[config.mk]
export PLATFORM = asap7
export DESIGN_NAME = crc5_token_arbiter
export DESIGN_NICKNAME = d
export VERILOG_FILES = /design/src/rtl/usb_pkg.sv /design/src/rtl/token_pkt_builder.sv /design/src/rtl/crc5_token_arbiter.sv
export SDC_FILE = /design/constraint.sdc
export NUM_CORES = 1
export LEC_CHECK = 0
export ABC_AREA = 1
export ABC_CLOCK_PERIOD_IN_PS = 355
export CAP_MARGIN = 10
export CORE_MARGIN = 1.5
export CORE_UTILIZATION = 55
export CORNER = TC
export DETAILED_ROUTE_END_ITERATION = 10
export DONT_BUFFER_PORTS = 1
export PLACE_DENSITY_LB_ADDON = 0.08
export SYNTH_ARGS = -nofsm -noshare
export SYNTH_HDL_FRONTEND = slang
export SYNTH_SLANG_ARGS = --single-unit
[constraint.sdc]
# times in ps, capacitances in fF
create_clock -name i_clock -period 355 [get_ports i_clock]
set_clock_uncertainty 5 [all_clocks]
set_input_delay 17.75 -clock i_clock [delete_from_list [all_inputs] [get_ports i_clock]]
set_output_delay 17.75 -clock i_clock [all_outputs]
set_load 1 [all_outputs]
[src/rtl/usb_pkg.sv]
// ----------------------------------------------------------------------------
// usb_pkg
// Shared definitions for the CRC5 token arbiter slice.
//   - Token PID constants (OUT, IN, SETUP, SOF)
//   - Arbiter state encoding arb_state_t
//   - make_token(): assembles the 19-bit packet handed to the CRC5 encoder
//   - is_token_pid(): true for PIDs the host transaction engine may send
// ----------------------------------------------------------------------------
package usb_pkg;

    localparam logic [3:0] PID_OUT   = 4'b0001;
    localparam logic [3:0] PID_IN    = 4'b1001;
    localparam logic [3:0] PID_SETUP = 4'b1101;
    localparam logic [3:0] PID_SOF   = 4'b0101;

    localparam int PKT_W = 19;

    typedef enum logic [1:0] {
        IDLE  = 2'd0,
        START = 2'd1,
        BUSY  = 2'd2,
        GAP   = 2'd3
    } arb_state_t;

    // Bit 0 goes on the wire first: PID, then its complement check nibble,
    // then the 11-bit payload.
    function automatic logic [PKT_W-1:0] make_token(input logic [3:0]  pid,
                                                   input logic [10:0] payload);
        return {payload, ~pid, pid};
    endfunction

    function automatic logic is_token_pid(input logic [3:0] pid);
        return (pid == PID_OUT) || (pid == PID_IN) || (pid == PID_SETUP);
    endfunction

endpackage

[src/rtl/token_pkt_builder.sv]
// ----------------------------------------------------------------------------
// token_pkt_builder
// Packet capture register for the arbiter. On a granted request the 19-bit
// packet and its source flag are latched and held until the next grant, so
// the encoder sees a stable packet from START through BUSY.
//
// Ports
//   i_clk, i_rst    clock, asynchronous active-high reset
//   i_load_sof      capture an SOF packet from i_sof_frame this edge
//   i_load_tok      capture a token packet from the tok fields this edge
//   i_sof_frame     11-bit frame number
//   i_tok_pid       token PID
//   i_tok_addr      7-bit device address
//   i_tok_endp      4-bit endpoint number
//   o_pid_legal     combinational: i_tok_pid is OUT, IN or SETUP
//   o_pkt           captured packet
//   o_pkt_src       captured source, 1 = SOF, 0 = token
// ----------------------------------------------------------------------------
module token_pkt_builder
    import usb_pkg::*;
(
    input  logic              i_clk,
    input  logic              i_rst,
    input  logic              i_load_sof,
    input  logic              i_load_tok,
    input  logic [10:0]       i_sof_frame,
    input  logic [3:0]        i_tok_pid,
    input  logic [6:0]        i_tok_addr,
    input  logic [3:0]        i_tok_endp,
    output logic              o_pid_legal,
    output logic [PKT_W-1:0]  o_pkt,
    output logic              o_pkt_src
);

    logic [PKT_W-1:0] r_pkt;
    logic             r_pkt_src;
    logic [10:0]      w_tok_payload;

    assign w_tok_payload = {i_tok_endp, i_tok_addr};
    assign o_pid_legal   = is_token_pid(i_tok_pid);

    // The arbiter never raises both loads together (SOF has priority), but
    // SOF is still tested first so the register follows the same priority.
    always_ff @(posedge i_clk or posedge i_rst) begin
        if (i_rst) begin
            r_pkt     <= '0;
            r_pkt_src <= 1'b0;
        end else if (i_load_sof) begin
            r_pkt     <= make_token(PID_SOF, i_sof_frame);
            r_pkt_src <= 1'b1;
        end else if (i_load_tok) begin
            r_pkt     <= make_token(i_tok_pid, w_tok_payload);
            r_pkt_src <= 1'b0;
        end
    end

    assign o_pkt     = r_pkt;
    assign o_pkt_src = r_pkt_src;

endmodule

[src/rtl/crc5_token_arbiter.sv]
// ----------------------------------------------------------------------------
// crc5_token_arbiter
// Arbitrates between the SOF frame timer and the host transaction engine,
// hands the assembled 19-bit packet to the CRC5 encoder with a one-cycle
// start, waits for the encoder's done (or a timeout), then holds off for an
// inter-packet gap before the next grant.
//
// Handshakes: a requester raises *_req and holds it (with its fields stable)
// until the matching *_ack, which is a one-cycle combinational grant issued
// in IDLE; fields are captured on the edge that ends the ack cycle. A request
// dropped before its ack is simply never granted. enc_start is a one-cycle
// load pulse; enc_done is a one-cycle pulse honoured only in BUSY.
//
// Parameters
//   GAP_CYCLES      idle cycles between done/timeout and next grant (1..255)
//   TIMEOUT_CYCLES  BUSY cycles allowed before abort (2..1023)
//
// Ports
//   i_clock, i_reset        clock, asynchronous active-high reset
//   i_sof_req/i_sof_frame   SOF request and frame number
//   o_sof_ack               SOF grant (same cycle as request seen in IDLE)
//   i_tok_req, i_tok_pid,
//   i_tok_addr, i_tok_endp  token request and fields
//   o_tok_ack               token grant (also pulsed for a dropped bad PID)
//   o_enc_pkt, o_enc_start  packet and load pulse to the encoder
//   i_enc_done              encoder completion pulse
//   o_pkt_done, o_pkt_src   completion pulse and its source (1=SOF)
//   o_pid_err               illegal token PID dropped
//   o_timeout_err           encoder timed out
//   o_busy                  state != IDLE
//   o_dbg_state             current FSM state
// ----------------------------------------------------------------------------
module crc5_token_arbiter
    import usb_pkg::*;
#(
    parameter int GAP_CYCLES     = 4,
    parameter int TIMEOUT_CYCLES = 64
) (
    input  logic              i_clock,
    input  logic              i_reset,
    input  logic              i_sof_req,
    input  logic [10:0]       i_sof_frame,
    output logic              o_sof_ack,
    input  logic              i_tok_req,
    input  logic [3:0]        i_tok_pid,
    input  logic [6:0]        i_tok_addr,
    input  logic [3:0]        i_tok_endp,
    output logic              o_tok_ack,
    output logic [PKT_W-1:0]  o_enc_pkt,
    output logic              o_enc_start,
    input  logic              i_enc_done,
    output logic              o_pkt_done,
    output logic              o_pkt_src,
    output logic              o_pid_err,
    output logic              o_timeout_err,
    output logic              o_busy,
    output logic [1:0]        o_dbg_state
);

    localparam int              TMR_W    = $clog2(TIMEOUT_CYCLES);
    localparam logic [TMR_W-1:0] TMR_LAST = TMR_W'(TIMEOUT_CYCLES - 1);
    localparam logic [7:0]      GAP_LAST = 8'(GAP_CYCLES - 1);

    arb_state_t       r_state;
    logic [TMR_W-1:0] r_timer;
    logic [7:0]       r_gap_cnt;
    logic             r_enc_start;
    logic             r_busy;

    logic w_in_idle;
    logic w_in_busy;
    logic w_grant_sof;
    logic w_grant_tok;
    logic w_drop_tok;
    logic w_done;
    logic w_timeout;
    logic w_pid_legal;

    // Grants are Mealy outputs. Reset forces the state to IDLE, so the IDLE
    // decode is also gated by reset to keep every pulse low during reset.
    assign w_in_idle   = (r_state == IDLE) && !i_reset;
    assign w_in_busy   = (r_state == BUSY);
    assign w_grant_sof = w_in_idle && i_sof_req;
    assign w_grant_tok = w_in_idle && !i_sof_req && i_tok_req && w_pid_legal;
    assign w_drop_tok  = w_in_idle && !i_sof_req && i_tok_req && !w_pid_legal;

    // Done wins over the timeout limit when both land in the same cycle.
    assign w_done      = w_in_busy && i_enc_done;
    assign w_timeout   = w_in_busy && !i_enc_done && (r_timer == TMR_LAST);

    token_pkt_builder u_builder (
        .i_clk       (i_clock),
        .i_rst       (i_reset),
        .i_load_sof  (w_grant_sof),
        .i_load_tok  (w_grant_tok),
        .i_sof_frame (i_sof_frame),
        .i_tok_pid   (i_tok_pid),
        .i_tok_addr  (i_tok_addr),
        .i_tok_endp  (i_tok_endp),
        .o_pid_legal (w_pid_legal),
        .o_pkt       (o_enc_pkt),
        .o_pkt_src   (o_pkt_src)
    );

    // Both counters are cleared on entry to their state and stop at their
    // last value by leaving the state, so neither can wrap.
    always_ff @(posedge i_clock or posedge i_reset) begin
        if (i_reset) begin
            r_state     <= IDLE;
            r_timer     <= '0;
            r_gap_cnt   <= '0;
            r_enc_start <= 1'b0;
            r_busy      <= 1'b0;
        end else begin
            case (r_state)
                IDLE: begin
                    if (w_grant_sof || w_grant_tok) begin
                        r_state     <= START;
                        r_enc_start <= 1'b1;
                        r_busy      <= 1'b1;
                    end
                end
                START: begin
                    r_state     <= BUSY;
                    r_timer     <= '0;
                    r_enc_start <= 1'b0;
                end
                BUSY: begin
                    if (w_done || w_timeout) begin
                        r_state   <= GAP;
                        r_gap_cnt <= '0;
                    end else begin
                        r_timer <= r_timer + 1'b1;
                    end
                end
                GAP: begin
                    if (r_gap_cnt == GAP_LAST) begin
                        r_state <= IDLE;
                        r_busy  <= 1'b0;
                    end else begin
                        r_gap_cnt <= r_gap_cnt + 1'b1;
                    end
                end
                default: begin
                    r_state     <= IDLE;
                    r_enc_start <= 1'b0;
                    r_busy      <= 1'b0;
                end
            endcase
        end
    end

    assign o_sof_ack     = w_grant_sof;
    assign o_tok_ack     = w_grant_tok || w_drop_tok;
    assign o_pid_err     = w_drop_tok;
    assign o_pkt_done    = w_done;
    assign o_timeout_err = w_timeout;
    assign o_enc_start   = r_enc_start;
    assign o_busy        = r_busy;
    assign o_dbg_state   = r_state;

endmodule
==> reports/summary.txt, run 1 <==
share of cells above drive strength 1: 28.57%
Setup CP Type: flop to flop
remaining antenna violation count: 0
Vert. Die Dim: 10.87 um
Placed Area: 36.71 sq um
post-synth cell types: 32
largest cells by area after synthesis: DFFASRHQNx1 42%, OAI21x1 12%, NAND2x1 8.0%, INVx1 7.6%, NOR2x1 6.4%
M4 Track Usage GR: 2.360%
Reg2Reg Depth: 9
io pins: 60
final instance area: 41.48 sq um
CP arrival: 371 ps
CTS clock-pin slew for the worst setup and hold paths: 36 ps
GRT overflow: 0
Hold Crit Class: primary input to flop
part of the power in combinational logic: 50.4%
Ys Warns: 1
crit-path max FO: 24
drt total wl: 621 um
final setup violation count: 0
Seq pwr share: 38.6%
row count: 28
Startpoint Class: flop
Ant. Diodes: 0
postcts setup bufs: 0
hold buffers post-CTS: 55
commonest non-fill, non-tap cells in the layout: 61 x BUFx2, 59 x INVx1, 38 x DFFASRHQNx1, 38 x TIEHIx1, 36 x OAI21x1
input/output buffers: 0
placed insts: 349
largest family of logic cells by synthesized area: compound AO/OA/AOI/OAI gates
Setup Total Neg Slack: 0 ps
wire length on M4: 45 um
Worst EP required: 387 ps
Residual DRC: 0
Synth Area per Inst: 0.1321 sq um
xor/xnor share of the synthesized area: 2.823%
Starting Density: 57.59%
1st-pass router iterations: 2
H-tree Lvls: 2
compound-gate portion of the synthesized area: 21.90%
Slew Viols, Final: 0
Period minus WS final: 338.7 ps
hold path depth: 4
Post-DP HPWL: 444.2 um
pwr/cell area: 14,900 mW/mm^2
most common cell after layout, fill and taps aside: BUFx2
vias in the first global route: 2,261
FILL cells: 304
Sw Pwr: 0.0002620 W
M3 wire length: 299 um
fraction of registers with async set or reset after synthesis: 100.0%
RePlAce Congestion: 0.5406
Clock Tree Buf Depth: 2
relative max-transition margin: 54.32%
M3 usage: 13.29%
clk sinks: 38
core outline area: 59.19 sq um
post-synthesis simple-gate area fraction: 20.70%
CTS tree: done
area leader, netlist: DFFASRHQNx1
Top FF cell, synth: DFFASRHQNx1
Synth Cell Area: 34.09 sq um
largest net degree at the start of global routing: 40
final hold violations: 0
Die ar.: 118.2 sq um
Post-layout nets: 387
status: completed
Tcrit/Tclk final: 95.40%
Sw Ratio: 42.38%
Max Clk Rate: 2.953 GHz
DRT iter0 DRCs: 62
CP endpoint kind: flop
M2 GRT Util: 13.33%
unrepaired setup endpoints after global routing: no
post-synthesis adder-cell area fraction: 0%
worst skew pair latency: 53 ps
die width: 10.87 um
share of the synthesized area in the top cell type: 42.26%
Non-Filler Instances: 413
Vias/cell: 5.685
Synth Instances: 258
clk root buf: BUFx2
number of max-cap violations: 0
Least-Margin Pin Slew: 146.2 ps
flops & latches, synth: 38
P_int: 0.0003562 W
CTS resizes: 0
Leakage: 28.08 nW
clock share of power: 11.0%
sequential cell area fraction in the yosys report: 42.26%
worst vdd ir: 0.003654 V
WL/cell: 1.504 um
global-route wire length before repair: 1034 um
TritonCTS Buffers: 5
Area Overhead vs Synth: 21.69%
Total GRT Usage: 6.610%
Vias: 2,348
Most Crowded Layer GR: M2
M2 wire length: 231 um
## stage by stage
stage               util [%]  worst slack (ps)  total power, W  hold slack, ps
finish                 70.07             16.34       0.0006182           5.764
global route           70.07             7.218       0.0006469           3.113
CTS                    69.95             17.73       0.0006209          0.1717
detailed placement     62.02             45.76       0.0005207           9.501
global placement       62.02             51.66       0.0005185           9.292
floorplan                  -             97.45       0.0005006           8.444
## path summary, 6_finish.rpt
check / startpoint / to / slack (ps)
worst max-delay path: o_dbg_state[1] / u_builder.o_pkt[17] / 16
worst min-delay path: i_sof_req / u_builder.o_pkt[1] / 6
worst max register to register: o_dbg_state[1] / u_builder.o_pkt[17] / 16
worst min register to register: u_builder.o_pkt[5] / u_builder.o_pkt[5] / 49
max in group asynchronous: i_reset / r_gap_cnt[3] / 297
min in group asynchronous: i_reset / u_builder.o_pkt[7] / 7
## cell families (layout without fill, tap and decap cells)
logic type,after synthesis,in the layout
compound gates,67,67
xor+xnor,6,6
flops,38,38
other cells,1,38
simple gates,74,74
buf+inv,72,134
## state kept, by name, indices dropped and copies added (netlist names)
signal               flops
o_busy                   1
u_builder.o_pkt_src      1
o_enc_start              1
u_builder.o_pkt         19
r_gap_cnt                8
o_dbg_state              2
r_timer                  6
## cell type report
cell class / instances / area [sq um] / area share, %
multi-input cells: 147 / 15.48 / 37.33
flip-flops and latches: 38 / 14.41 / 34.73
repair buffers: 63 / 4.695 / 11.32
inverters: 63 / 2.916 / 7.030
tie cells: 38 / 1.662 / 4.007
well taps: 56 / 1.633 / 3.937
clock buffers: 6 / 0.5395 / 1.301
clock inverters: 2 / 0.1458 / 0.3515
## power by group through the flow
| stage | logic, W | registers (W) | clock network (W) |
|---|---|---|---|
| floorplan | 0.000266 | 0.000235 | 0 |
| global placement | 0.000276 | 0.000242 | 0 |
| detailed placement | 0.000278 | 0.000242 | 0 |
| CTS | 0.000313 | 0.000238 | 0.0000698 |
| global route | 0.000331 | 0.000242 | 0.0000740 |
| finish | 0.000311 | 0.000239 | 0.0000682 |
## Yosys cell counts (2+ instances only)
cell / n
INVx1: 59
NAND2x1: 31
OR3x1: 2
OAI21x1: 36
BUFx3: 2
BUFx6f: 5
NOR2x1: 25
AND3x1: 4
OA21x2: 3
XOR2x2: 5
OA22x2: 2
AOI21x1: 6
INVx2: 2
AO21x2: 7
OAI22x1: 2
AO21x1: 11
AND3x4: 2
AND2x2: 3
DFFASRHQNx1: 38
## worst max-delay path, stage by stage (launching register included)
cell and delay (ps):
DFFASRHQNx1 91, BUFx3 36, AND2x4 21, AND3x1 23, BUFx3 47, NAND2x1 21, OAI21x1 11, BUFx2 21
AO21x1 17, BUFx2 19
## routing by layer
metal	share of wire (%)	vias up
M2	37	1247
M5	7.2	0
M1	-	942
M4	7.2	50
M6	0	0
M7	0	-
M3	48	109
Note: power is estimated with default switching activity, not from simulation.
==> inputs of run 2 (changes only) <==
--- a/config.mk
+++ b/config.mk
@@ -6,7 +6,7 @@
 export NUM_CORES = 1
 export LEC_CHECK = 0
 export ABC_AREA = 1
-export ABC_CLOCK_PERIOD_IN_PS = 355
+export ABC_CLOCK_PERIOD_IN_PS = 440
 export CAP_MARGIN = 10
 export CORE_MARGIN = 1.5
 export CORE_UTILIZATION = 55
==> constraint.sdc (replaced) <==
# times in ps, capacitances in fF
create_clock -name i_clock -period 440 [get_ports i_clock]
set_clock_uncertainty 5 [all_clocks]
set_input_delay 22 -clock i_clock [delete_from_list [all_inputs] [get_ports i_clock]]
set_output_delay 22 -clock i_clock [all_outputs]
set_load 1 [all_outputs]
==> run 2 against run 1 <==
  * Count of clock-buffer cells in the layout grew 2
  * Via count down 0.26%
  * Setup slack improved by 63 ps
  * Final area is 0.84% lower
  * Sequential cell count unchanged
  * Worst hold slack worse by 2.1 ps
  * Critical path depth fell by 2
  * Sequential power down 18%
  * Utilization shrank 0.59 points
  * Power fell by 19%
  * Register-to-register slack better by 63 ps
  * Non-clock buffer count decreased by 6
==> reports/summary.txt, run 2 (synthesis gave the netlist of run 1 again) <==
1st-pass router iterations: 4
die width: 10.87 um
Starting Density: 57.59%
CTS clock-pin slew for the worst setup and hold paths: 34 ps
Reg2Reg Depth: 7
crit-path cells: AND3x4 > NAND2x2 > OAI21x1 > BUFx3 > NOR2x1 > AO21x2 > BUFx2
Vias/cell: 5.754
Setup Total Neg Slack: 0 ps
H-tree Lvls: 2
Die ar.: 118.2 sq um
M4 Track Usage GR: 2.560%
commonest non-fill, non-tap cells in the layout: 59 x INVx1, 59 x BUFx2, 38 x DFFASRHQNx1, 38 x TIEHIx1, 36 x OAI21x1
Least-Margin Pin Slew: 144.3 ps
RePlAce Congestion: 0.5467
Most Crowded Layer GR: M2
row count: 28
unrepaired setup endpoints after global routing: no
Leakage: 27.65 nW
Tcrit/Tclk final: 81.95%
global-route wire length before repair: 1004 um
Worst R2R Setup Slack: 79 ps
Total GRT Usage: 6.383%
number of max-cap violations: 0
FF-to-FF Start: o_dbg_state[1]
Ant. Diodes: 0
final hold violations: 0
crit-path max FO: 17
worst skew pair latency: 53 ps
Critical-path top delay cell: DFFASRHQNx1
final instance area: 41.13 sq um
Non-Filler Instances: 407
clk root buf: BUFx2
Setup CP Type: flop to flop
Max Clk Rate: 2.773 GHz
Endpoint, Worst Hold: u_builder.o_pkt[11]
status: completed
remaining antenna violation count: 0
Vias: 2,342
max FFs per register: 19
M2 GRT Util: 13.31%
input/output buffers: 0
pwr/cell area: 12,120 mW/mm^2
Post-DP HPWL: 443.5 um
Sw Ratio: 41.57%
drt total wl: 612 um
core outline area: 59.19 sq um
CP arrival: 410 ps
Area Overhead vs Synth: 20.66%
WL/cell: 1.504 um
Clock Tree Buf Depth: 2
vias in the first global route: 2,162
final setup violation count: 0
TritonCTS Buffers: 5
GRT overflow: 0
DRT iter0 DRCs: 55
Seq pwr share: 39.1%
Reg-to-Reg End: u_builder.o_pkt[8]
Residual DRC: 0
CTS tree: done
P_int: 0.0002913 W
Hold Crit Class: primary input to flop
clk sinks: 38
largest net degree at the start of global routing: 40
hold path depth: 4
Period minus WS final: 360.6 ps
worst vdd ir: 0.002671 V
slack of the critical path: 79.41 ps
max incr delay on CP: 107 ps
M3 usage: 12.80%
Post-layout nets: 381
placed insts: 346
Vert. Die Dim: 10.87 um
part of the power in combinational logic: 48.2%
Place WS: 98.17 ps
Startpoint Class: flop
io pins: 60
Placed Area: 36.45 sq um
CP endpoint kind: flop
min-delay src: i_sof_frame[3]
clock share of power: 12.7%
Sw Pwr: 0.0002073 W
share of cells above drive strength 1: 27.35%
Slew Viols, Final: 0
relative max-transition margin: 54.90%
Worst EP required: 490 ps
==> run 2: changes by cell type in the layout (fill, tap and decap cells not counted) <==
cell and delta:
INVx3 -2, BUFx3 -3, BUFx2 -2, BUFx10 +1
==> run 2: repair_timing <==
item,4_1_cts,5_1_grt
endpoints found under the hold margin,53,4
setup buffers,0,0
resized for setup,0,0
hold buffers,49,4
==> run 2: power by group through the flow <==
stage | logic, W | registers (W) | clock network [W]
finish | 0.000240 | 0.000195 | 0.0000635
global route | 0.000255 | 0.000198 | 0.0000680
CTS | 0.000242 | 0.000195 | 0.0000646
detailed placement | 0.000219 | 0.000198 | 0
global placement | 0.000218 | 0.000197 | 0
floorplan | 0.000214 | 0.000189 | 0
==> run 2: worst max-delay path: cells and delay by family, from the launching register on <==
family          cells  cell delay [ps]
flops               1              107
compound gates      2               93
buf+inv             2               77
simple gates        3               74
==> run 2: routing by layer <==
layer | vias to the layer above | routed length, um
M1 | 930 | -
M2 | 1261 | 227
M3 | 108 | 301
M4 | 43 | 48
M5 | 0 | 34
M6 | 0 | 0
M7 | - | 0
==> run 2: cell type report <==
cell class | count | area [sq um]
fillers | 313 | 18.06
multi-input cells | 147 | 15.48
flip-flops and latches | 38 | 14.41
repair buffers | 57 | 4.214
inverters | 63 | 2.916
tie cells | 38 | 1.662
well taps | 56 | 1.633
clock buffers | 8 | 0.8165
==> run 2: how the worst max path moves through the flow <==
stage	cells past startpoint	end	startpoint	slack, ps
floorplan	7	o_dbg_state[0]	i_reset	178
global placement	6	u_builder.o_pkt[8]	o_dbg_state[1]	100
detailed placement	6	u_builder.o_pkt[8]	o_dbg_state[1]	98
CTS	7	u_builder.o_pkt[8]	o_dbg_state[1]	80
global route	7	u_builder.o_pkt[9]	o_dbg_state[1]	66
finish	7	u_builder.o_pkt[8]	o_dbg_state[1]	79
==> run 2: per-stage QoR <==
step	total power (W)	hold WS (ps)	util (%)
after floorplan	0.0004039	12.69	-
final	0.0004986	3.681	69.48
after detailed placement	0.0004175	13.27	61.58
after CTS	0.0005014	0.2269	68.99
after global placement	0.0004152	13.07	61.58
after global routing	0.0005209	0.3576	69.48
==> inputs of run 3 (changes only) <==
--- a/config.mk
+++ b/config.mk
@@ -6,7 +6,7 @@
 export NUM_CORES = 1
 export LEC_CHECK = 0
 export ABC_AREA = 1
-export ABC_CLOCK_PERIOD_IN_PS = 440
+export ABC_CLOCK_PERIOD_IN_PS = 314
 export CAP_MARGIN = 10
 export CORE_MARGIN = 1.5
 export CORE_UTILIZATION = 55
==> constraint.sdc (replaced) <==
# times in ps, capacitances in fF
create_clock -name i_clock -period 314 [get_ports i_clock]
set_clock_uncertainty 5 [all_clocks]
set_input_delay 15.7 -clock i_clock [delete_from_list [all_inputs] [get_ports i_clock]]
set_output_delay 15.7 -clock i_clock [all_outputs]
set_load 1 [all_outputs]
==> run 3 against run 2 <==
  * Worst hold slack worse by 0.61 ps
  * Sequential cell count unchanged
  * Via count up 1.0%
  * Clock power up 45%
  * Power up 43%
  * Non-clock buffer count up 7
  * Count of clock-buffer cells in the layout down 1
  * Combinational power up 45%
  * Highest routed layer unchanged
  * Die area unchanged
  * Global-route usage up 0.12 points
  * Sequential power up 41%
  * Register-to-register slack worse by 68 ps
==> reports/summary.txt, run 3 (synthesis gave the netlist of run 1 again) <==
Sw Pwr: 0.0002959 W
Worst EP required: 346 ps
TritonCTS Buffers: 5
relative max-transition margin: 67.62%
Clock Tree Buf Depth: 2
CTS tree: done
row count: 28
overall power: 0.0007139 W
Placed Area: 36.83 sq um
Startpoint Class: flop
Vias/cell: 5.715
crit-path max FO: 24
commonest non-fill, non-tap cells in the layout: 62 x BUFx2, 59 x INVx1, 38 x DFFASRHQNx1, 38 x TIEHIx1, 36 x OAI21x1
crit-path cells: AND2x4 > AND3x1 > BUFx6f > NAND2x1 > OAI21x1 > BUFx2 > AO21x1 > BUFx2
cell mode on critical path: BUFx2
remaining antenna violation count: 0
Residual DRC: 0
Vias: 2,366
M2 wire length: 233 um
CTS clock-pin slew for the worst setup and hold paths: 37 ps
final setup violation count: 0
Sw Ratio: 41.45%
Setup CP Type: flop to flop
FILL cells: 333
CTS resizes: 0
part of the power in combinational logic: 48.8%
Die ar.: 118.2 sq um
clock share of power: 12.9%
CP endpoint kind: flop
Ant. Diodes: 0
Least-Margin Pin Slew: 103.6 ps
Period minus WS final: 303.0 ps
Vert. Die Dim: 10.87 um
die width: 10.87 um
Non-Filler Instances: 414
Post-layout nets: 388
hold buffers post-CTS: 57
placed insts: 349
1st-pass router iterations: 3
share of cells above drive strength 1: 28.77%
RePlAce Congestion: 0.5305
DRT iter0 DRCs: 33
unrepaired setup endpoints after global routing: no
WL/cell: 1.493 um
Post-DP HPWL: 437.9 um
max incr delay on CP: 97 ps
most common cell after layout, fill and taps aside: BUFx2
clk sinks: 38
final hold violations: 0
status: completed
final instance area: 41.83 sq um
io pins: 60
core outline area: 59.19 sq um
input/output buffers: 0
worst vdd ir: 0.003981 V
largest net degree at the start of global routing: 36
vias in the first global route: 2,216
max FFs per register: 19
postcts setup bufs: 0
number of max-cap violations: 0
clk root buf: BUFx2
global-route wire length before repair: 1036 um
Slew Viols, Final: 0
P_int: 0.0004180 W
Setup Total Neg Slack: 0 ps
Area Overhead vs Synth: 22.71%
Leakage: 28.83 nW
worst skew pair latency: 53 ps
wire length on M4: 47 um
Starting Density: 57.59%
GRT overflow: 0
Total GRT Usage: 6.504%
CP arrival: 335 ps
Critical-path top delay cell: DFFASRHQNx1
H-tree Lvls: 2
Hold Crit Class: primary input to flop
hold slack: 3.072 ps
Max Clk Rate: 3.300 GHz
M3 wire length: 301 um
drt total wl: 618 um
Tcrit/Tclk final: 96.51%
pwr/cell area: 17,070 mW/mm^2
Seq pwr share: 38.3%
==> run 3: cell count changes in the layout (fill, tap and decap cells not counted), sizes merged <==
cell,previous run,this run
BUF,65,71
INV,63,64
==> run 3: power groups by stage <==
stage | combinational, W | clock, W | sequential, W
3_5_place_dp | 0.000310 | 0 | 0.000279
6_report | 0.000348 | 0.0000922 | 0.000274
3_3_place_gp | 0.000308 | 0 | 0.000278
2_1_floorplan | 0.000300 | 0 | 0.000266
5_1_grt | 0.000368 | 0.0000981 | 0.000278
4_1_cts | 0.000350 | 0.0000943 | 0.000274
==> run 3: final timing paths <==
check / start / to / slack [ps] / cells after the start
max: o_dbg_state[1] / u_builder.o_pkt[15] / 11 / 8
min: i_tok_pid[3] / u_builder.o_pkt[7] / 3 / 4
max reg2reg: o_dbg_state[1] / u_builder.o_pkt[15] / 11 / 8
min reg2reg: u_builder.o_pkt[0] / u_builder.o_pkt[0] / 50 / 1
max in group asynchronous: i_reset / r_gap_cnt[5] / 241 / 5
min in group asynchronous: i_reset / o_dbg_state[1] / 5 / 5
==> run 3: per-stage QoR <==
| stage | utilization, % | worst slack, ps |
|---|---|---|
| 2_1_floorplan | - | 58.50 |
| 6_report | 70.67 | 10.97 |
| 5_1_grt | 70.67 | 5.620 |
| 3_3_place_gp | 62.22 | 34.26 |
| 4_1_cts | 70.67 | 18.68 |
| 3_5_place_dp | 62.22 | 30.35 |
==> run 3: area by class of cell <==
type	count	area, sq um	area share, %
tie cells	38	1.662	3.974
clock buffers	7	0.7727	1.847
clock inverters	1	0.07290	0.1743
repair buffers	64	4.884	11.68
multi-input cells	147	15.48	37.02
well taps	56	1.633	3.904
inverters	63	2.916	6.971
flip-flops and latches	38	14.41	34.44
==> run 3: critical path, delay by kind of cell, from the launching register on <==
kind	cells	cell delay, ps
flops	1	97
simple gates	3	76
buf+inv	3	69
compound gates	2	29
==> run 3: layer usage <==
metal | up-vias | GRT usage, % | share of wire, %
M6 | 0 | 0 | 0
M3 | 125 | 12.90 | 49
M5 | 0 | 2.472 | 5.7
M2 | 1256 | 14.16 | 38
M1 | 944 | - | -
M7 | - | 0 | 0
M4 | 41 | 2.161 | 7.6
